<file path="src/rtl/mute_gate_ctrl.sv">
// Power-up mute and BCK-loss gate for the I2S lines feeding the TDA1540 path.
// Lines are held at IDLE_LEVEL until BCK has been stable for the resume window.
module mute_gate_ctrl #(
    parameter int unsigned    CLK_HZ      = 50000000,
    parameter int unsigned    STARTUP_S   = 30,
    parameter int unsigned    RESUME_MS   = 500,
    parameter int unsigned    LOSS_CYCLES = 64,
    parameter int unsigned    NCH         = 3,
    parameter logic [NCH-1:0] IDLE_LEVEL  = '0
) (
    input  logic           in_clk,
    input  logic           in_rst_n,
    input  logic [NCH-1:0] in_ch,
    input  logic           in_mute_req,
    output logic [NCH-1:0] out_ch,
    output logic           out_mute_led,
    output logic [2:0]     out_state,
    output logic [7:0]     out_loss_cnt
);

    localparam int unsigned PRESC_DIV     = CLK_HZ / 1000;
    localparam int unsigned PW            = (PRESC_DIV > 1) ? $clog2(PRESC_DIV) : 1;
    localparam int unsigned STARTUP_TICKS = STARTUP_S * 1000;
    localparam int unsigned MS_MAX        = (STARTUP_TICKS > RESUME_MS) ? STARTUP_TICKS : RESUME_MS;
    localparam int unsigned MW            = $clog2(MS_MAX + 1);
    localparam int unsigned GW            = $clog2(LOSS_CYCLES + 1);

    localparam logic [PW-1:0] PRESC_LAST   = PW'(PRESC_DIV - 1);
    localparam logic [MW-1:0] STARTUP_LAST = MW'(STARTUP_TICKS - 1);
    localparam logic [MW-1:0] RESUME_LAST  = MW'(RESUME_MS - 1);
    localparam logic [GW-1:0] GAP_MAX      = GW'(LOSS_CYCLES);

    typedef enum logic [2:0] {
        ST_STARTUP = 3'd0,
        ST_RESUME  = 3'd1,
        ST_ARMING  = 3'd2,
        ST_UNMUTED = 3'd3
    } state_t;

    state_t        state;
    state_t        state_next;
    logic [PW-1:0] presc;
    logic          tick;
    logic [MW-1:0] ms_cnt;
    logic [MW-1:0] ms_next;
    logic [7:0]    loss_cnt;
    logic [7:0]    loss_next;
    logic          enable;
    logic          enable_next;
    logic          mute_led;
    logic          s1;
    logic          s2;
    logic          s3;
    logic          bck_edge;
    logic [GW-1:0] gap;
    logic          sck_ok;
    logic          sck_ok_d;
    logic          loss_rise;

    // Free-running millisecond prescaler.
    assign tick = (presc == PRESC_LAST);

    always_ff @(posedge in_clk or negedge in_rst_n) begin
        if (!in_rst_n) begin
            presc <= '0;
        end else if (tick) begin
            presc <= '0;
        end else begin
            presc <= presc + PW'(1);
        end
    end

    // BCK synchroniser and activity monitor.
    always_ff @(posedge in_clk or negedge in_rst_n) begin
        if (!in_rst_n) begin
            s1 <= 1'b0;
            s2 <= 1'b0;
            s3 <= 1'b0;
        end else begin
            s1 <= in_ch[0];
            s2 <= s1;
            s3 <= s2;
        end
    end

    assign bck_edge = s2 ^ s3;

    always_ff @(posedge in_clk or negedge in_rst_n) begin
        if (!in_rst_n) begin
            gap <= '0;
        end else if (bck_edge) begin
            gap <= '0;
        end else if (gap != GAP_MAX) begin
            gap <= gap + GW'(1);
        end
    end

    assign sck_ok = (gap < GAP_MAX);

    // Held high out of reset so the first cycle can never look like a fresh loss.
    always_ff @(posedge in_clk or negedge in_rst_n) begin
        if (!in_rst_n) begin
            sck_ok_d <= 1'b1;
        end else begin
            sck_ok_d <= sck_ok;
        end
    end

    assign loss_rise = sck_ok_d & ~sck_ok;

    always_ff @(posedge in_clk or negedge in_rst_n) begin
        if (!in_rst_n) begin
            state    <= ST_STARTUP;
            ms_cnt   <= '0;
            loss_cnt <= '0;
            enable   <= 1'b0;
            mute_led <= 1'b1;
        end else begin
            state    <= state_next;
            ms_cnt   <= ms_next;
            loss_cnt <= loss_next;
            enable   <= enable_next;
            mute_led <= ~enable_next;
        end
    end

    always_comb begin
        state_next = state;
        ms_next    = ms_cnt;
        loss_next  = loss_cnt;
        case (state)
            ST_STARTUP: begin
                if (tick) begin
                    if (ms_cnt == STARTUP_LAST) begin
                        state_next = ST_RESUME;
                        ms_next    = '0;
                    end else begin
                        ms_next = ms_cnt + MW'(1);
                    end
                end
            end
            ST_RESUME: begin
                if (!sck_ok || in_mute_req) begin
                    ms_next = '0;
                end else if (tick) begin
                    if (ms_cnt == RESUME_LAST) begin
                        state_next = ST_ARMING;
                        ms_next    = '0;
                    end else begin
                        ms_next = ms_cnt + MW'(1);
                    end
                end
            end
            ST_ARMING: begin
                // Open the gate only while BCK is low so the first pulse is whole.
                if (!sck_ok || in_mute_req) begin
                    state_next = ST_RESUME;
                    ms_next    = '0;
                end else if (!s2) begin
                    state_next = ST_UNMUTED;
                end
            end
            ST_UNMUTED: begin
                if (!sck_ok || in_mute_req) begin
                    state_next = ST_RESUME;
                    ms_next    = '0;
                end
                if (loss_rise && (loss_cnt != 8'hFF)) begin
                    loss_next = loss_cnt + 8'd1;
                end
            end
            default: begin
                state_next = ST_STARTUP;
                ms_next    = '0;
            end
        endcase
        enable_next = (state_next == ST_UNMUTED);
    end

    assign out_ch       = enable ? in_ch : IDLE_LEVEL;
    assign out_mute_led = mute_led;
    assign out_state    = state;
    assign out_loss_cnt = loss_cnt;

endmodule

</file>
<file path="config.mk">
export PLATFORM = ihp-sg13g2
export DESIGN_NAME = mute_gate_ctrl
export DESIGN_NICKNAME = d
export VERILOG_FILES = /design/src/rtl/mute_gate_ctrl.sv
export SDC_FILE = /design/constraint.sdc
export NUM_CORES = 1
export LEC_CHECK = 0
export BUFFER_PORTS_ARGS = -buffer_cell sg13g2_buf_2
export CAP_MARGIN = 20
export CORE_MARGIN = 20
export CORE_UTILIZATION = 37
export CTS_BUF_LIST = sg13g2_buf_8
export DETAILED_ROUTE_END_ITERATION = 12
export PLACE_DENSITY = 0.51
export SLEW_MARGIN = 0
export SYNTH_ARGS = -nofsm -noshare
export SYNTH_HDL_FRONTEND = slang
export SYNTH_SLANG_ARGS = --single-unit
</file>
<file path="constraint.sdc">
create_clock -name in_clk -period 2.6 [get_ports in_clk]
set_clock_uncertainty 0.1 [all_clocks]
set_input_delay 0.13 -clock in_clk [delete_from_list [all_inputs] [get_ports in_clk]]
set_output_delay 0.13 -clock in_clk [all_outputs]
set_load 0.01 [all_outputs]
</file>
==> summary.txt, run 1 <==
CTS
  – Reg clk slew, reported paths: 30 ps
  – Worst skew pair latency: 180 ps
  – CTS tree: built
  – CTS Buffer Depth: 2
  – Post-CTS Setup Inserts: 0
  – TritonCTS Sinks: 54
  – Clock Root Buffer: buf_8
  – CTS buffer count: 9
  – CTS H-Tree Depth: 3

Synth
  – Yosys reg bits: 54
  – Synth cell types: 37
  – Post-synthesis mux area share: 0.0290
  – Leading area contributor after synthesis: dfrbpq_1
  – Avg Synthesized Cell Area: 17.6 µm²
  – Most frequent cell after synthesis: dfrbpq_1
  – Seq/Total Area, Yosys: 0.503
  – Post-synthesis simple-gate area fraction: 0.262
  – Largest family of logic cells by synthesized area: simple AND/OR/NAND/NOR gates
  – Synthesized cell area: 0.00526 mm²
  – Synth cell count leaders: dfrbpq_1 (54), nor2_1 (27), nand2_1 (25)
  – Synth warnings: 1
  – Syn nets: 305
  – Synth Instances: ~300
  – Xor-xnor portion of the synthesized cell area: 0.0772
  – Synth top area share: 0.503
  – Area contributors post-synth: dfrbpq_1 (50%), xnor2_1 (5.8%), nor2_1 (3.7%), nand3_1 (3.6%), nand2_1 (3.4%)
  – Post-synthesis compound-gate area fraction: 0.0796
  – Synth Flop Type: dfrbpq_1

Layout
  – Fraction of layout cells with a size suffix above 1: 0.121
  – Area Overhead vs Synth: 6.62%
  – Post-Layout Cell Count: 338
  – Fill count: 818
  – Final nets: 344
  – Final Util: 0.416
  – Inserted Diodes: 0

GRT
  – Vias in the first global route: roughly 2,300
  – All-Layer GR Usage: 0.0485
  – First-pass GRT wire length: 14,300 µm
  – Grt ovf: 0
  – Number of antenna violations at the first check in global routing: 0
  – Largest net degree at the start of global routing: 9

Floorplan
  – Io pins: 21
  – Initial Util: 0.390
  – Die Y: 159 µm
  – Row cnt: 30
  – Core area: 0.0135 mm²
  – # Taps: 0
  – Die ar.: 0.0254 mm²
  – Die Width: roughly 160 µm

Detailed routing
  – Vias/cell: 6.46
  – Final WL: about 8700 µm
  – Antenna-violating nets left: 0
  – Routed length on Metal2: 4410 µm
  – Routed wire length per instance: 25.8 µm
  – DRC violations left: 0
  – WL Metal4: 97 µm
  – Metal3 wire len: 4200 µm
  – Iter 0 DRT Violations: 114
  – Via Count: between 2,000 and 2,500
  – First drt pass iteration count: 4

Power and ir drop
  – Sequential share of power: 0.694
  – Leak: 0.518 µW
  – Internal Power: 1400 µW
  – Switching power share of the total: 0.143
  – Logic pwr share: 0.027
  – Peak supply drop: 4.70 mV
  – PD cells: approximately 300 mW/mm²
  – P_sw: approximately 230 µW
  – Clock Power Share: 0.279
  – Tot Pwr: 1630 µW

STA
  – Max transition margin: 0.861
  – Unrepaired setup endpoints after global routing: no
  – Final hold violations: 0
  – Pins Over Slew Limit: 0
  – Min Tclk post-route: 1820 ps
  – Setup TNS: 0 ps
  – Final setup fails: 0
  – Final Cycle Share: 0.700
  – F_max: 550 MHz
  – Worst-margin pin slew: 349 ps
  – Max-fanout violation count: 0

Critical path
  – Critical path required time: 2540 ps
  – Crit path max fanout: 8
  – Worst path arrival time: between 1500 and 2000 ps
  – Setup crit end kind: flip-flop
  – Worst Setup Start Kind: flip-flop
  – CP Class: flip-flop to flip-flop

Place
  – Cells after DPL: 326
  – DPL Wire Length: 6560 µm
  – Gp weighted congestion: 0.540
  – IO buf count: 19

Run
  – Max Cap Viol: 0

Worst hold path
  – Hold Crit Class: input pin to flip-flop

Outcome
  – Run status: completed
cells by family (layout without fill, tap and decap cells):
family	after synthesis	in the layout
multiplexers	8	8
other	1	1
buffers and inverters	21	60
AO/OA/AOI/OAI	41	41
flip-flops	54	54
XOR/XNOR	28	28
AND/OR/NAND/NOR	146	146
critical path, cell delays in order (launching register included):
cell and delay, ps:
dfrbpq_1 240, nand4_1 140, nor4_2 330, and3_1 320, buf_1 220, mux2_2 220, a221oi_1 110
power groups by stage:
stage | Clock [µW] | Sequential, µW | Combinational (µW)
5_1_grt | 499 | 1140 | 49.4
3_3_place_gp | 0 | 1150 | 43.2
4_1_cts | 470 | 1130 | 44.4
3_5_place_dp | 0 | 1150 | 43.3
6_report | 456 | 1130 | 43.8
2_1_floorplan | 0 | 1140 | 21.9
layout make-up:
| class | count | area, µm² | area share |
|---|---|---|---|
| inverter | 11 | 61.7 | 0.0110 |
| clock buffer | 9 | 212 | 0.0378 |
| tie | 1 | 7.26 | 0.00129 |
| clock inverter | 2 | 10.9 | 0.00194 |
| sequential | 54 | 2650 | 0.471 |
| timing repair buffer | 38 | 319 | 0.0569 |
| multi-input combinational | 223 | 2360 | 0.420 |
final timing paths:
check,endpoint,cells after the start,start,slack [ps]
setup / recovery,ms_cnt[5],6,presc[0],780
hold / removal,out_mute_led,2,in_mute_req,30
setup reg to reg,ms_cnt[5],6,presc[0],780
hold reg to reg,s2,0,s1,90
max in group asynchronous,gap[4],4,in_rst_n,1630
min in group asynchronous,ms_cnt[3],1,in_rst_n,70
sequential cells by signal (all words and copies together) (netlist names):
register,cells
presc,16
ms_cnt,15
out_loss_cnt,8
gap,7
out_state,2
enable,1
out_mute_led,1
s1,1
s2,1
s3,1
sck_ok_d,1
per-stage QoR:
| step | setup slack (ps) | hold slack, ps | area [µm²] |
|---|---|---|---|
| 5_1_grt | 661 | 28.4 | 5610 |
| 3_5_place_dp | 810 | 88.7 | 5370 |
| 6_report | 780 | 30.5 | 5610 |
| 4_1_cts | 786 | 21.8 | 5610 |
| 3_3_place_gp | 848 | 87.7 | 5370 |
| 2_1_floorplan | 1220 | 62.2 | 5260 |
metal layers:
metal,vias to the layer above,part of all wire,track usage
Metal3,14,0.48,0.0823
Metal2,999,0.51,0.115
Metal5,-,0,0
Metal1,1169,-,-
Metal4,0,0.011,0
placed cells by master, fill, tap and decap left out, types with 8 or more instances in the layout:
cell type	instances
dfrbpq_1	54
nand4_1	15
buf_8	9
buf_1	18
nand3_1	21
a21oi_1	15
nand2_1	25
o21ai_1	13
and2_1	12
inv_1	12
nor2_1	27
xnor2_1	21
nand2b_1	8
buf_2	19
timing repair:
item / CTS / global route
hold endpoints to repair: 1 / 0
hold buffers: 1 / 0
gates resized for setup: 0 / 0
Power figures use the tool's default switching activity.
==> run 2: changes to the inputs <==
- ABC_AREA: unset -> 1
- PLACE_DENSITY: 0.51 -> 0.52
- clock period: 2.6 -> 1.7 ns (I/O delays scaled with it)
==> summary.txt, run 2 <==
Outcome
  – Run status: completed

Synth
  – Area contributors post-synth: dfrbpq_1 (57%), inv_1 (5.9%), nor2_1 (5.5%), nand2_1 (5.3%), xnor2_1 (4.4%)
  – Yosys reg bits: 54 (unchanged)
  – Syn nets: 294 (-3.6%)
  – Most frequent cell after synthesis: dfrbpq_1
  – Synth cell count leaders: dfrbpq_1 (54), inv_1 (50), nor2_1 (35)
  – Synth Flop Type: dfrbpq_1
  – Leading area contributor after synthesis: dfrbpq_1
  – Synth cell types: 25 (-32%)
  – Synth top area share: 0.573 (+0.0703)
  – Synth warnings: 1 (unchanged)
  – Avg Synthesized Cell Area: 16.0 µm² (-8.9%)
  – Seq/Total Area, Yosys: 0.573 (+0.0703)
  – Synthesized cell area: 0.00462 mm² (-12%)
  – Synth Instances: 288 (-3.7%)

CTS
  – CTS tree: built
  – Worst skew pair latency: 170 ps (about the same)
  – CTS buffer count: 9 (unchanged)
  – CTS H-Tree Depth: 3 (unchanged)
  – TritonCTS Sinks: 54 (unchanged)
  – CTS Buffer Depth: 2 (unchanged)
  – Clock Root Buffer: buf_8
  – Reg clk slew, reported paths: 30 ps (about the same)

Floorplan
  – Core area: 0.0118 mm² (-13%)
  – Io pins: 21 (unchanged)
  – Initial Util: 0.392 (+0.00186)
  – Die ar.: 0.0230 mm² (-9.3%)
  – Row cnt: 28 (-6.7%)
  – Die Y: 152 µm (-4.7%)
  – # Taps: 0 (unchanged)
  – Die Width: 152 µm (-4.7%)

Layout
  – Area Overhead vs Synth: 13.2%
  – Final nets: 347 (+0.87%)
  – Fraction of layout cells with a size suffix above 1: 0.135 (+0.0136)
  – Max reg flops: 16 (unchanged)
  – Inserted Diodes: 0 (unchanged)
  – Most frequent cells in the layout: inv_1 (52), dfrbpq_1 (52), nor2_1 (34), nand2_1 (32), buf_2 (23)
  – Fill count: 733 (-10%)
  – Biggest register: presc

Critical path
  – Critical path required time: 1660 ps (-880 ps)
  – CP max stage delay: 200 ps (-130 ps)
  – Worst Setup Start Kind: flip-flop
  – Worst path arrival time: 1550 ps (-210 ps)
  – Crit path max fanout: 4 (-4)
  – Most frequent CP cell: nor3_2
  – Slowest CP cell: dfrbpq_2
  – Critical-path cell list: nand2_2 -> nor3_2 -> nand4_1 -> buf_2 -> nor3_2 -> nand4_1 -> nor3_2 -> nand2_2 -> nand2b_2 -> nor2b_2
  – CP Class: flip-flop to flip-flop
  – Setup crit end kind: flip-flop

Power and ir drop
  – P_sw: 419 µW (+79%)
  – Logic pwr share: 0.057 (+0.030)
  – PD cells: 509 mW/mm² (+75%)
  – Peak supply drop: 2.78 mV (-41%)
  – Switching power share of the total: 0.157 (+0.0143)
  – Leak: 0.428 µW (-17%)
  – Internal Power: 2240 µW (+60%)
  – Clock Power Share: 0.257 (-0.022)
  – Sequential share of power: 0.686 (-0.008)
  – Tot Pwr: 2660 µW (+63%)

STA
  – Slack of the critical path: 106 ps (-674 ps)
  – F_max: 627 MHz (+14%)
  – Max-fanout violation count: 0 (unchanged)
  – Worst-margin pin slew: 211 ps (-138 ps)
  – Final setup fails: 0 (unchanged)
  – Max transition margin: 0.916 (+0.0550)
  – Setup TNS: 0 ps (unchanged)
  – Pins Over Slew Limit: 0 (unchanged)
  – Min Tclk post-route: 1590 ps (-226 ps)
  – Final hold violations: 0 (unchanged)
  – Unrepaired setup endpoints after global routing: yes
  – Hold Worst Slack: 96.5 ps (+66.0 ps)
  – Final Cycle Share: 0.938 (+0.238)

Detailed routing
  – Antenna-violating nets left: 0 (unchanged)
  – Routed length on Metal2: 3730 µm (-15%)
  – Metal3 wire len: 2990 µm (-29%)
  – DRC violations left: 0 (unchanged)
  – Iter 0 DRT Violations: 65 (-43%)
  – First drt pass iteration count: 4 (unchanged)
  – Vias/cell: 5.60 (-13%)
  – WL Metal4: 61 µm (-37%)
  – Via Count: 1,911 (-12%)
  – Routed wire length per instance: 19.9 µm (-23%)
  – Final WL: 6780 µm (-22%)

GRT
  – Grt ovf: 0 (unchanged)
  – Number of antenna violations at the first check in global routing: 0 (unchanged)
  – All-Layer GR Usage: 0.0416 (-0.00691)
  – First-pass GRT wire length: 10,800 µm (-24%)
  – Largest net degree at the start of global routing: 9 (unchanged)
  – Vias in the first global route: 1,857 (-21%)

Place
  – IO buf count: 19 (unchanged)
  – Gp weighted congestion: 0.497 (-8.0%)
  – DPL Wire Length: 5200 µm (-21%)
  – Pre-CTS setup slack: 57.1 ps (-752 ps)

Run
  – Max Cap Viol: 0 (unchanged)

Worst hold path
  – Hold Crit Class: flip-flop to flip-flop
==> run 2: final cells by class <==
type,count,area (µm²),area share
clock inverter,2,10.9,0.00208
tie,1,7.26,0.00139
multi-input combinational,179,1680,0.322
sequential,54,2650,0.507
inverter,51,279,0.0535
clock buffer,9,212,0.0406
timing repair buffer,45,386,0.0740
==> run 2: path summary, 6_finish.rpt <==
kind	slack, ps	to	cells past startpoint	from
min	100	s2	0	s1
max in group asynchronous	630	ms_cnt[12]	4	in_rst_n
min in group asynchronous	350	presc[12]	2	in_rst_n
max reg2reg	110	presc[15]	10	presc[0]
min reg2reg	100	s2	0	s1
max	110	presc[15]	10	presc[0]
==> run 2: worst max-delay path, delay by kind of cell, from the launching register on <==
kind | cells | cell delay (ps)
flip-flops | 1 | 200
buffers and inverters | 1 | 110
AND/OR/NAND/NOR | 9 | 1070
==> run 2: what timing repair did <==
action	in CTS	in global routing
endpoints found under the hold margin	2	0
hold buffers	2	0
setup endpoints to repair	0	7
gates resized for setup	0	6
setup buffers	0	8
==> run 2: cell families after synthesis <==
family	synth area share
other cells	0.00157
simple gates	0.254
xor+xnor	0.0503
compound gates	0.0562
buf+inv	0.0652
flops	0.573
==> run 2: power by group through the flow <==
stage                     sequential [µW]  clock, µW  combinational (µW)
final                                1830        684                 152
after global routing                 1830        754                 173
after CTS                            1820        711                 150
after detailed placement             1840          0                 148
after global placement               1840          0                 147
after floorplan                      1830          0                93.6
==> run 2: through the flow <==
step | instance area [µm²] | util | instances
final | 5230 | 0.443 | 341
after global routing | 5230 | 0.443 | 341
after CTS | 5140 | 0.436 | 333
after detailed placement | 4890 | 0.415 | 320
after global placement | 4890 | 0.415 | 320
after floorplan | 4620 | - | 288
==> run 2: layer usage <==
layer | global-route usage | vias to the layer above | part of all wire
Metal5 | 0 | - | 0
Metal4 | 0 | 0 | 0.0090
Metal3 | 0.0708 | 13 | 0.44
Metal2 | 0.0987 | 819 | 0.55
Metal1 | - | 1079 | -
